$ cat src/rtl/fetch_pkg.sv
// Shared types, constants and helpers for the instruction-fetch block.
package fetch_pkg;

  typedef enum logic [1:0] {
    RUN,
    HALT,
    ERR
  } state_t;

  // Per-cycle decision from the next-PC logic while in RUN.
  typedef enum logic [2:0] {
    ACT_FETCH,
    ACT_HOLD,
    ACT_REDIRECT,
    ACT_HALT,
    ACT_ERR
  } act_t;

  localparam logic [31:0] NOP_INSTR = 32'h0000_0013;
  localparam logic [6:0]  OPC_JAL   = 7'b1101111;

  // Sign-extended J-type immediate (jal offset, bit 0 always zero).
  function automatic logic [31:0] jal_imm(input logic [31:0] instr);
    return {{11{instr[31]}}, instr[31], instr[19:12], instr[20], instr[30:21], 1'b0};
  endfunction

endpackage

$ cat src/rtl/fetch_next_pc.sv
// Combinational next-PC select with alignment and end-of-program checks.
// Optional jal prediction is enabled by FETCH_JAL_PREDICT_EN.
module fetch_next_pc
  import fetch_pkg::*;
#(
  parameter int unsigned ADDR_W     = 32,
  parameter int unsigned IMEM_BYTES = 188
) (
  input  logic [ADDR_W-1:0] pc,
  input  logic              stall,
  input  logic              redirect_valid,
  input  logic [ADDR_W-1:0] redirect_pc,
`ifdef FETCH_JAL_PREDICT_EN
  input  logic [31:0]       instr,
  output logic              predicted_c,
`endif
  output act_t              action_c,
  output logic [ADDR_W-1:0] next_pc_c
);

  localparam logic [ADDR_W-1:0] LAST_PC = ADDR_W'(IMEM_BYTES - 4);

`ifdef FETCH_JAL_PREDICT_EN
  logic              is_jal;
  logic [ADDR_W-1:0] pred_target;

  // Decode a captured jal and form its target from the current pc.
  always_comb begin
    is_jal      = (instr[6:0] == OPC_JAL);
    pred_target = pc + ADDR_W'(jal_imm(instr));
  end
`endif

  // Priority: redirect > stall > end check > (predicted jal) > sequential.
  always_comb begin
    action_c  = ACT_FETCH;
    next_pc_c = pc + ADDR_W'(4);
`ifdef FETCH_JAL_PREDICT_EN
    predicted_c = 1'b0;
`endif
    if (redirect_valid) begin
      if (redirect_pc[1:0] != 2'b00) begin
        action_c  = ACT_ERR;
        next_pc_c = pc;
      end else begin
        action_c  = ACT_REDIRECT;
        next_pc_c = redirect_pc;
      end
    end else if (stall) begin
      action_c  = ACT_HOLD;
      next_pc_c = pc;
    end else if (pc > LAST_PC) begin
      action_c  = ACT_HALT;
      next_pc_c = pc;
    end
`ifdef FETCH_JAL_PREDICT_EN
    else if (is_jal) begin
      if (pred_target[1:0] != 2'b00) begin
        action_c  = ACT_ERR;
        next_pc_c = pc;
      end else begin
        predicted_c = 1'b1;
        next_pc_c   = pred_target;
      end
    end
`endif
  end

endmodule

$ cat src/rtl/fetch_controller.sv
// Instruction-fetch sequencer: owns the PC, drives the instruction memory
// and fills the IF/ID register. FETCH_JAL_PREDICT_EN adds 0-bubble jal.
module fetch_controller
  import fetch_pkg::*;
#(
  parameter int unsigned       ADDR_W     = 32,
  parameter logic [ADDR_W-1:0] RESET_PC   = ADDR_W'(32'h0000_0000),
  parameter int unsigned       IMEM_BYTES = 188
) (
  input  logic              clk,
  input  logic              reset,
  output logic [ADDR_W-1:0] imem_addr,
  input  logic [31:0]       imem_rdata,
  input  logic              stall,
  input  logic              redirect_valid,
  input  logic [ADDR_W-1:0] redirect_pc,
`ifdef FETCH_JAL_PREDICT_EN
  output logic              ifid_predicted,
`endif
  output logic              ifid_valid,
  output logic [ADDR_W-1:0] ifid_pc,
  output logic [31:0]       ifid_instr,
  output logic [ADDR_W-1:0] ifid_pc_plus4,
  output logic              halted,
  output logic              misalign_err
);

  state_t            state;
  logic [ADDR_W-1:0] pc;
  act_t              action;
  logic [ADDR_W-1:0] next_pc;
`ifdef FETCH_JAL_PREDICT_EN
  logic              predicted;
`endif

  // Memory address is the live PC register.
  assign imem_addr = pc;

  fetch_next_pc #(
    .ADDR_W     (ADDR_W),
    .IMEM_BYTES (IMEM_BYTES)
  ) u_next_pc (
    .pc             (pc),
    .stall          (stall),
    .redirect_valid (redirect_valid),
    .redirect_pc    (redirect_pc),
`ifdef FETCH_JAL_PREDICT_EN
    .instr          (imem_rdata),
    .predicted_c    (predicted),
`endif
    .action_c       (action),
    .next_pc_c      (next_pc)
  );

  // Fetch FSM with PC and IF/ID register updates.
  always_ff @(posedge clk) begin
    if (reset) begin
      state         <= RUN;
      pc            <= RESET_PC;
      ifid_valid    <= 1'b0;
      ifid_pc       <= '0;
      ifid_instr    <= NOP_INSTR;
      ifid_pc_plus4 <= '0;
      halted        <= 1'b0;
      misalign_err  <= 1'b0;
`ifdef FETCH_JAL_PREDICT_EN
      ifid_predicted <= 1'b0;
`endif
    end else begin
      case (state)
        RUN: begin
          case (action)
            ACT_FETCH: begin
              ifid_instr    <= imem_rdata;
              ifid_pc       <= pc;
              ifid_pc_plus4 <= pc + ADDR_W'(4);
              ifid_valid    <= 1'b1;
              pc            <= next_pc;
`ifdef FETCH_JAL_PREDICT_EN
              ifid_predicted <= predicted;
`endif
            end
            ACT_REDIRECT: begin
              pc         <= next_pc;
              ifid_valid <= 1'b0;
`ifdef FETCH_JAL_PREDICT_EN
              ifid_predicted <= 1'b0;
`endif
            end
            ACT_HALT: begin
              state      <= HALT;
              halted     <= 1'b1;
              ifid_valid <= 1'b0;
`ifdef FETCH_JAL_PREDICT_EN
              ifid_predicted <= 1'b0;
`endif
            end
            ACT_ERR: begin
              state        <= ERR;
              halted       <= 1'b1;
              misalign_err <= 1'b1;
              ifid_valid   <= 1'b0;
`ifdef FETCH_JAL_PREDICT_EN
              ifid_predicted <= 1'b0;
`endif
            end
            default: ;  // ACT_HOLD: PC and IF/ID keep their values
          endcase
        end
        default: ;      // HALT / ERR are left only through reset
      endcase
    end
  end

endmodule

$ cat config.mk
export PLATFORM = ihp-sg13g2
export DESIGN_NAME = fetch_controller
export DESIGN_NICKNAME = d
export VERILOG_FILES = /design/src/rtl/fetch_pkg.sv /design/src/rtl/fetch_next_pc.sv /design/src/rtl/fetch_controller.sv
export SDC_FILE = /design/constraint.sdc
export NUM_CORES = 1
export LEC_CHECK = 0
export BUFFER_PORTS_ARGS = -buffer_cell sg13g2_buf_2
export CORE_AREA = 24 24 148 182
export DETAILED_ROUTE_END_ITERATION = 7
export DIE_AREA = 0 0 172 206
export GPL_ROUTABILITY_DRIVEN = 0
export PLACE_DENSITY = 0.87
export SLEW_MARGIN = 30
export SYNTH_ARGS = -nofsm -noshare
export SYNTH_HDL_FRONTEND = slang
export SYNTH_SLANG_ARGS = --single-unit
$ cat constraint.sdc
create_clock -name clk -period 2.3 [get_ports clk]
set_input_delay 0 -clock clk [delete_from_list [all_inputs] [get_ports clk]]
set_output_delay 0 -clock clk [all_outputs]
set_load 0.005 [all_outputs]
==> metrics.yaml, run 1 <==
placement:
  dp_cells: 915
  numPortBuffers: 198
  hpwl_um: 20000
sta:
  fmax_ghz: 0.531
  relSlewSlack_pct: 85.0
  fin_skew_ns: 0.00968
  slew_viol_final: 0
  drv_fanout: 1
  min_period_ns: 1.88
  fin_setup_tns_ns: 0
  grt_setup_unrepaired: "no"
  hold_viol: 0
  fin_crit_sh_pct: 81.9
  tightestPinTransition_ns: 0.376
  setup_viol: 0
die:
  die_y_um: 206
  die_area_sq_mm: 0.0354
  nWellTaps: 0
  num_rows: 41
  io_pins: 199
  die_w_um: 172
  start_util_pct: 55.0
  core-area_sq_mm: 0.0192
worst_setup_path:
  end_kind: "flip-flop"
  crit_top_cell: "buf_1"
  crit_slowest_cell: "nor3_2"
  cp.arrival_ns: 2.10
  required_ns: 2.51
  path_class: "flip-flop to flip-flop"
  worst-path-max-fanout: 8
  worstSetupStartpointType: "flip-flop"
  path_cells: "nor4_1 > nand3_1 > nor3_2 > buf_1 > buf_1 > nand2_1 > a21oi_1"
  cp_slowest_stage_delay_ns: 0.33
layout:
  diodes: 0
  fillers: 716
  syn2layout_area_growth_pct: 49.7
  nets: 1102
  stdcell_count: 1035
  fin_util_pct: 82.4
  layout-drive-gt1-share_pct: 24.4
pwr:
  power_leakage_nw: 351
  combPwrFrac_pct: 7.1
  cell_internal_pwr_mw: 5.46
  p_switching_mw: 1.14
  p_sw_share_pct: 17.3
  powerDensity_mw_per_mm2: 418
  pwr-share-seq_pct: 48.9
  irDropWorstVdd_v: 0.0107
  clock_power_share_pct: 44.0
global_route:
  antenna_found_initial: 0
  track_usage_pct: 11.2
  grt_pass1_wl_um: 43600
  grt_pass1_vias: 5792
  grt_max_degree: 17
  overflow: 0
synthesis:
  syn_inst: 579
  yosysWarningCount: 1
  ys_seq_area_share_pct: 60.8
  synth_cell_types: 32
  syn_area_per_cell_sq_um: 18.2
  netlist_area_sq_mm: 0.0106
  yosys_register_bits: 131
clock_network:
  clkSlewWorstSetupHoldPaths_ns: 0.03
  cts_made_buffers: 49
  clk_latency_ns: 0.37
  ctsHtreeMaxLevel: 5
  clockBufferDepth: 3
  numClockSinks: 131
  cts_tree: "built"
  root_buffer: "buf_8"
  postCtsSetupBuffers: 0
route:
  first_iter_violations: 404
  antenna_left: 0
  firstDrtPassIters: 5
  wl_per_cell_um: 28.6
  drt_wl_total_um: 29600
  vias_per_cell: 5.68
  drc: 0
  vias: 5876
hold_path:
  timing.hold.worst.class: "input pin to flip-flop"
job:
  drv_cap: 0
status:
  status: "finished with violations"
  violations: "fanout limit"
==> worst max-delay path, delay by kind of cell (launching register included) <==
family / cells / cell delay (ns)
DFF: 1 / 0.24
buffers and inverters: 2 / 0.42
AOI/OAI and AO/OA: 1 / 0.13
and+or+nand+nor: 4 / 0.94
==> sequential cells by signal, indices dropped and copies added (netlist names) <==
register	count
halted	1
ifid_instr	32
ifid_pc	32
ifid_pc_plus4	30
ifid_valid	1
imem_addr	32
misalign_err	1
state	2
==> cells in the mapped netlist (all sizes together) <==
master,n,area (sq um)
tiehi,1,7.26
a22oi,4,43.4
or2,1,9.07
and2,56,508
nand3b,1,12.7
and4,1,14.5
and3,3,38.1
nand2,97,704
or4,4,58.1
inv,11,59.9
xor2,1,14.5
a21oi,68,617
buf,49,543
or3,4,50.8
nand2b,4,36.3
a21o,5,63.5
nor4,13,142
nor3,21,205
nor2,18,138
o21ai,11,99.8
nor2b,6,54.4
xnor2,3,43.5
nand3,42,381
nand4,15,163
a221oi,8,116
dfrbpq,131,6420
mux2,1,18.1
==> cell families after synthesis <==
kind of cell              share of synthesized area, %
and+or+nand+nor                                   23.8
buffers and inverters                             5.71
AOI/OAI and AO/OA                                 8.90
xor gates and xnor gates                         0.550
DFF                                               60.8
muxes                                            0.172
other                                           0.0687
==> final timing paths <==
| kind | start | end | slack [ns] | cells after the start |
|---|---|---|---|---|
| max | imem_addr[11] | ifid_instr[22] | 0.42 | 7 |
| min | redirect_valid | imem_addr[17] | 0.04 | 4 |
| max reg2reg | imem_addr[11] | ifid_instr[22] | 0.42 | 7 |
| min reg2reg | ifid_pc[8] | ifid_pc[8] | 0.27 | 1 |
==> metrics by stage <==
stage	hold slack [ns]	setup WS (ns)	total power, mW	cell area (sq um)
6_report	0.0399	0.417	6.60	15800
4_1_cts	0.0111	0.544	6.58	15800
5_1_grt	0.0341	0.256	6.79	15800
3_3_place_gp	0.170	0.616	3.62	13200
2_1_floorplan	0.106	1.06	3.48	11500
3_5_place_dp	0.174	0.575	3.62	13200
==> layer usage <==
metal	share of wire [%]	global-route usage (%)	routed length (um)	up-vias
Metal4	9.5	1.80	2810	3
Metal1	-	-	-	2871
Metal3	37	14.3	10800	344
Metal5	0.044	0	13	-
Metal2	54	30.6	16000	2658
==> repair_timing <==
action,CTS,global route
resized for setup,0,0
hold buffers,68,0
hold endpoints to repair,71,0
==> layout by cell type, fill, tap and decap left out <==
master,n
buf_2,199
dfrbpq_1,131
tiehi,131
nand2_1,97
a21oi_1,68
dlygate4sd3_1,68
and2_1,56
buf_1,55
nand3_1,42
buf_8,33
nor3_1,19
nor2_1,16
buf_16,16
nand4_1,15
inv_1,14
nor4_1,13
o21ai_1,11
a221oi_1,8
nor2b_1,6
a21o_1,5
or3_1,4
nand2b_1,4
or4_1,4
a22oi_1,4
and3_1,3
xnor2_1,3
nor3_2,2
nor2_2,2
nand3b_1,1
or2_1,1
and4_1,1
mux2_1,1
xor2_1,1
buf_4,1
==> area by class of cell <==
type | instances | area [sq um] | share of cell area (%)
timing repair buffer | 323 | 3330 | 21.1
inverter | 11 | 59.9 | 0.379
multi-input combinational | 387 | 3530 | 22.3
clock buffer | 49 | 1500 | 9.51
clock inverter | 3 | 16.3 | 0.103
tie | 131 | 951 | 6.01
sequential | 131 | 6420 | 40.6
==> power by group through the flow <==
stage | sequential, mW | clock [mW] | combinational, mW
final | 3.23 | 2.90 | 0.471
after global routing | 3.23 | 3.04 | 0.517
after CTS | 3.23 | 2.91 | 0.451
after detailed placement | 3.25 | 0 | 0.374
after global placement | 3.25 | 0 | 0.369
after floorplan | 3.24 | 0 | 0.240
Power figures use the tool's default switching activity.
==> run 2, diff against run 1 <==
--- a/config.mk
+++ b/config.mk
@@ -6,11 +6,11 @@
 export NUM_CORES = 1
 export LEC_CHECK = 0
 export BUFFER_PORTS_ARGS = -buffer_cell sg13g2_buf_2
-export CORE_AREA = 24 24 148 182
+export CORE_AREA = 24 24 153 188
 export DETAILED_ROUTE_END_ITERATION = 7
-export DIE_AREA = 0 0 172 206
+export DIE_AREA = 0 0 177 212
 export GPL_ROUTABILITY_DRIVEN = 0
-export PLACE_DENSITY = 0.87
+export PLACE_DENSITY = 0.81
 export SLEW_MARGIN = 30
 export SYNTH_ARGS = -nofsm -noshare
 export SYNTH_HDL_FRONTEND = slang
==> constraint.sdc (replaced) <==
create_clock -name clk -period 1.85 [get_ports clk]
set_input_delay 0 -clock clk [delete_from_list [all_inputs] [get_ports clk]]
set_output_delay 0 -clock clk [all_outputs]
set_load 0.005 [all_outputs]
==> metrics.yaml, run 2 (synthesis results as in run 1) <==
layout:
  syn2layout_area_growth_pct: 50.5
  layout-drive-gt1-share_pct: 24.8  # +0.36 points
  nets: 1111  # +0.82%
  layout.cells.most_common: "buf_2"
  fin_area_sq_mm: 0.0159  # +0.52%
  final_cell_mix: "buf_2, dfrbpq_1, tiehi, nand2_1"
  stdcell_count: 1044  # +0.87%
  diodes: 0  # unchanged
worst_setup_path:
  worstSetupStartpointType: "flip-flop"
  cp_slowest_stage_delay_ns: 0.27  # -0.06 ns
  path_cells: "nand4_1 > o21ai_1 > nor3_2 > buf_2 > nor2_2 > buf_1 > buf_1 > and2_1"
  worst-path-max-fanout: 8  # unchanged
  crit_family: "simple AND/OR/NAND/NOR gates"
  end_kind: "flip-flop"
  path_class: "flip-flop to flip-flop"
  required_ns: 2.09  # -0.42 ns
  crit_top_cell: "buf_1"
  cp.arrival_ns: 1.90  # -0.20 ns
  cp_num_buf_inv: 3  # +1
  crit_slowest_cell: "dfrbpq_1"
sta:
  setup_viol: 0  # unchanged
  fin_setup_tns_ns: 0  # unchanged
  grt_setup_unrepaired: "no"
  drv_fanout: 1  # unchanged
  min_period_ns: 1.66  # -0.226 ns
  slew_viol_final: 0  # unchanged
  fmax_ghz: 0.604  # +14%
  fin_crit_sh_pct: 89.5  # +7.7 points
  relSlewSlack_pct: 87.2  # +2.2 points
  postLayoutSetupSlackWorst_ns: 0.193  # -0.224 ns
  hold_viol: 0  # unchanged
  fin_skew_ns: 0.00698  # -0.00271 ns
  tightestPinTransition_ns: 0.322  # -0.0545 ns
route:
  wl_metal2_um: 16200  # +1.4%
  first_iter_violations: 302  # -25%
  wl_per_cell_um: 27.2  # -4.9%
  antenna_left: 0  # unchanged
  wl_metal3_um: 11500  # +6.1%
  vias_per_cell: 5.36  # -5.6%
  drc: 0  # unchanged
  firstDrtPassIters: 4  # -1
  vias: 5593  # -4.8%
  metal4_length_um: 739  # -74%
  drt_wl_total_um: 28400  # -4.0%
clock_network:
  cts_made_buffers: 49  # unchanged
  cts_tree: "built"
  clk_latency_ns: 0.36  # about the same
  clkSlewWorstSetupHoldPaths_ns: 0.03  # about the same
  root_buffer: "buf_8"
  clockBufferDepth: 3  # unchanged
  numClockSinks: 131  # unchanged
  ctsHtreeMaxLevel: 5  # unchanged
global_route:
  grt_max_degree: 17  # unchanged
  overflow: 0  # unchanged
  track_usage_pct: 10.1  # -1.1 points
  antenna_found_initial: 0  # unchanged
  grt_pass1_wl_um: 42000  # -3.7%
  grt_pass1_vias: 5602  # -3.3%
placement:
  hpwl_um: 20100  # about the same
  numPortBuffers: 198  # unchanged
  dpl_cell_area_sq_mm: 0.0132  # +0.47%
  dp_cells: 922  # +0.77%
  place_ws_ns: 0.0793  # -0.495 ns
die:
  core-area_sq_mm: 0.0204  # +6.4%
  nWellTaps: 0  # unchanged
  die_y_um: 212  # +2.9%
  die_w_um: 177  # +2.9%
  io_pins: 199  # unchanged
  num_rows: 42  # +2.4%
  start_util_pct: 51.7  # -3.3 points
  die_area_sq_mm: 0.0375  # +5.9%
pwr:
  powerDensity_mw_per_mm2: 517  # +24%
  total_power_mw: 8.21  # +24%
  irDropWorstVdd_v: 0.00559  # -48%
  power_leakage_nw: 425  # +21%
job:
  drv_cap: 0  # unchanged
status:
  violations: "fanout limit"
  status: "finished with violations"
hold_path:
  timing.hold.worst.class: "input pin to flip-flop"
run 2: worst paths after layout:
| kind | from | to | slack, ns | depth (start not counted) |
|---|---|---|---|---|
| hold reg to reg | ifid_pc_plus4[21] | ifid_pc_plus4[21] | 0.27 | 1 |
| hold / removal | redirect_pc[6] | imem_addr[6] | 0.04 | 4 |
| setup reg to reg | imem_addr[7] | ifid_pc[17] | 0.19 | 8 |
| setup / recovery | imem_addr[7] | ifid_pc[17] | 0.19 | 8 |
run 2: what timing repair did:
| action | 4_1_cts | 5_1_grt |
|---|---|---|
| setup buffers | 0 | 2 |
| hold buffers | 68 | 0 |
| resized for setup | 0 | 1 |
| hold endpoints to repair | 68 | 0 |
| setup endpoints to repair | 0 | 69 |
run 2: worst register-to-register path, stage delays in order (launching register included):
cell,delay (ns)
dfrbpq_1,0.27
nand4_1,0.15
o21ai_1,0.25
nor3_2,0.10
buf_2,0.13
nor2_2,0.13
buf_1,0.19
buf_1,0.18
and2_1,0.13
run 2: per-layer routing:
layer   up-vias  share of wire, %  track usage [%]
Metal1     2888                 -                -
Metal2     2557                57             27.0
Metal3      148                40             14.5
Metal4        0               2.6            0.131
Metal5        -                 0                0
run 2: through the flow:
stage	hold WS (ns)	util [%]
floorplan	0.106	-
detailed placement	0.175	64.8
finish	0.0353	77.8
global placement	0.170	64.8
CTS	0.0131	77.7
global route	0.0136	77.8
run 2: final cells by class:
class,count,area [sq um]
multi-input combinational,387,3530
clock buffer,49,1500
fill,788,4530
clock inverter,3,16.3
timing repair buffer,332,3410
tie,131,951
sequential,131,6420
inverter,11,59.9
run 2: power by group:
group	internal (mW)	switching, mW
Combinational	0.277	0.318
Clock	2.56	1.04
Sequential	3.96	0.0475
Total	6.80	1.40
==> run 3, diff against run 2 <==
--- a/config.mk
+++ b/config.mk
@@ -6,11 +6,10 @@
 export NUM_CORES = 1
 export LEC_CHECK = 0
 export BUFFER_PORTS_ARGS = -buffer_cell sg13g2_buf_2
-export CORE_AREA = 24 24 153 188
+export CORE_AREA = 24 24 179 220
 export DETAILED_ROUTE_END_ITERATION = 7
-export DIE_AREA = 0 0 177 212
+export DIE_AREA = 0 0 203 244
 export GPL_ROUTABILITY_DRIVEN = 0
-export PLACE_DENSITY = 0.81
 export SLEW_MARGIN = 30
 export SYNTH_ARGS = -nofsm -noshare
 export SYNTH_HDL_FRONTEND = slang
==> metrics.yaml, run 3 (synthesis results as in run 1) <==
status:
  status: "finished with violations"
  violations: "fanout limit"
clock_network:
  clk_latency_ns: 0.37  # about the same
  clockBufferDepth: 3  # unchanged
  clkSlewWorstSetupHoldPaths_ns: 0.03  # about the same
  numClockSinks: 131  # unchanged
  ctsHtreeMaxLevel: 5  # unchanged
  cts_tree: "built"
  cts_made_buffers: 49  # unchanged
  root_buffer: "buf_8"
sta:
  fin_setup_tns_ns: 0  # unchanged
  tightestPinTransition_ns: 0.351  # +0.0294 ns
  fin_skew_ns: 0.00773  # +0.000751 ns
  postLayoutSetupSlackWorst_ns: 0.162  # -0.0309 ns
  hold_viol: 0  # unchanged
  drv_fanout: 1  # unchanged
  grt_setup_unrepaired: "no"
  relSlewSlack_pct: 86.0  # -1.2 points
  fin_crit_sh_pct: 91.2  # +1.7 points
  setup_viol: 0  # unchanged
  min_period_ns: 1.69  # +0.0309 ns
  slew_viol_final: 0  # unchanged
  fmax_ghz: 0.593  # -1.8%
route:
  drc: 0  # unchanged
  vias: 5468  # -2.2%
  firstDrtPassIters: 4  # unchanged
  vias_per_cell: 5.22  # -2.6%
  wl_per_cell_um: 25.7  # -5.5%
  metal4_length_um: 879  # +19%
  first_iter_violations: 374  # +24%
  antenna_left: 0  # unchanged
  drt_wl_total_um: 26900  # -5.1%
  wl_metal2_um: 14900  # -8.1%
  wl_metal3_um: 11200  # -2.4%
global_route:
  overflow: 0  # unchanged
  grt_max_degree: 17  # unchanged
  track_usage_pct: 7.31  # -2.7 points
  grt_pass1_wl_um: 40600  # -3.3%
  antenna_found_initial: 0  # unchanged
  grt_pass1_vias: 5637  # +0.62%
layout:
  layout.cells.most_common: "buf_2"
  layout-drive-gt1-share_pct: 24.9  # +0.096 points
  syn2layout_area_growth_pct: 51.0
  final_cell_mix: "buf_2, dfrbpq_1, tiehi, nand2_1, dlygate4sd3_1"
  nets: 1115  # +0.36%
  diodes: 0  # unchanged
worst_setup_path:
  rr_worst_depth: 6  # -2
  worstSetupStartpointType: "flip-flop"
  end_kind: "flip-flop"
  r2r_setup_slack_ns: 0.16  # -0.03 ns
  required_ns: 2.10  # about the same
  critical_path.endpoint: "state[0]"
  worst-path-max-fanout: 4  # -4
  path_class: "flip-flop to flip-flop"
  reg2reg_to: "state[0]"
  cp.arrival_ns: 1.93  # +0.03 ns
  crit_start: "imem_addr[18]"
  rr_startpoint: "imem_addr[18]"
pwr:
  total_power_mw: 8.20  # -0.11%
  powerDensity_mw_per_mm2: 514  # -0.46%
  power_leakage_nw: 979  # +130%
  irDropWorstVdd_v: 0.00709  # +27%
die:
  core-area_sq_mm: 0.0298  # +46%
  die_y_um: 244  # +15%
  start_util_pct: 35.4  # -16 points
  nWellTaps: 0  # unchanged
  num_rows: 51  # +21%
  die_area_sq_mm: 0.0495  # +32%
  die_w_um: 203  # +15%
  io_pins: 199  # unchanged
hold_path:
  timing.hold.worst.class: "input pin to flip-flop"
  hp-start: "redirect_pc[6]"
job:
  drv_cap: 0  # unchanged
placement:
  place_ws_ns: 0.273  # +0.194 ns
  numPortBuffers: 198  # unchanged
  hpwl_um: 20700  # +3.4%
run 3: through the flow:
| stage | hold WS (ns) | cell area (sq um) | utilization, % | cells |
|---|---|---|---|---|
| 5_1_grt | 0.0749 | 15900 | 53.5 | 1048 |
| 3_5_place_dp | 0.174 | 13300 | 44.6 | 926 |
| 3_3_place_gp | 0.169 | 13300 | 44.6 | 926 |
| 4_1_cts | 0.0248 | 15900 | 53.5 | 1048 |
| 6_report | 0.0721 | 15900 | 53.5 | 1048 |
| 2_1_floorplan | 0.106 | 11500 | - | 709 |
run 3: worst min path at each step:
stage	to	slack, ns	cells past startpoint
6_report	imem_addr[6]	0.07	4
5_1_grt	imem_addr[6]	0.07	4
4_1_cts	imem_addr[6]	0.02	4
3_5_place_dp	ifid_instr[8]	0.17	3
3_3_place_gp	ifid_instr[25]	0.17	3
2_1_floorplan	ifid_instr[10]	0.11	2
run 3: routing by layer:
layer   track usage [%]  part of all wire, %  vias up
Metal2             19.5                   55     2430
Metal3             10.7                   42      136
Metal1                -                    -     2902
Metal5                0                    0        -
Metal4            0.126                  3.3        0
run 3: what timing repair did:
action / CTS / global route
gates resized for setup: 0 / 0
hold buffers: 70 / 0
setup buffers: 0 / 0
endpoints found under the hold margin: 67 / 0
run 3: final cells by class:
cell class | count | area [sq um]
fillers | 1661 | 13800
clock inverters | 3 | 16.3
tie cells | 131 | 951
flip-flops and latches | 131 | 6420
multi-input cells | 387 | 3530
clock buffers | 49 | 1500
inverters | 11 | 59.9
repair buffers | 336 | 3470
run 3: worst max-delay path, stage by stage (launching register included):
cell and delay, ns:
dfrbpq_1 0.21, nor4_1 0.24, nand4_1 0.25, nand3b_1 0.16
o21ai_1 0.18, a221oi_1 0.13, dlygate4sd3_1 0.41
run 3: report_power, final:
part	switching (mW)	total, mW	internal [mW]
clock network	1.04	3.60	2.56
logic	0.307	0.587	0.279
registers	0.0466	4.01	3.96
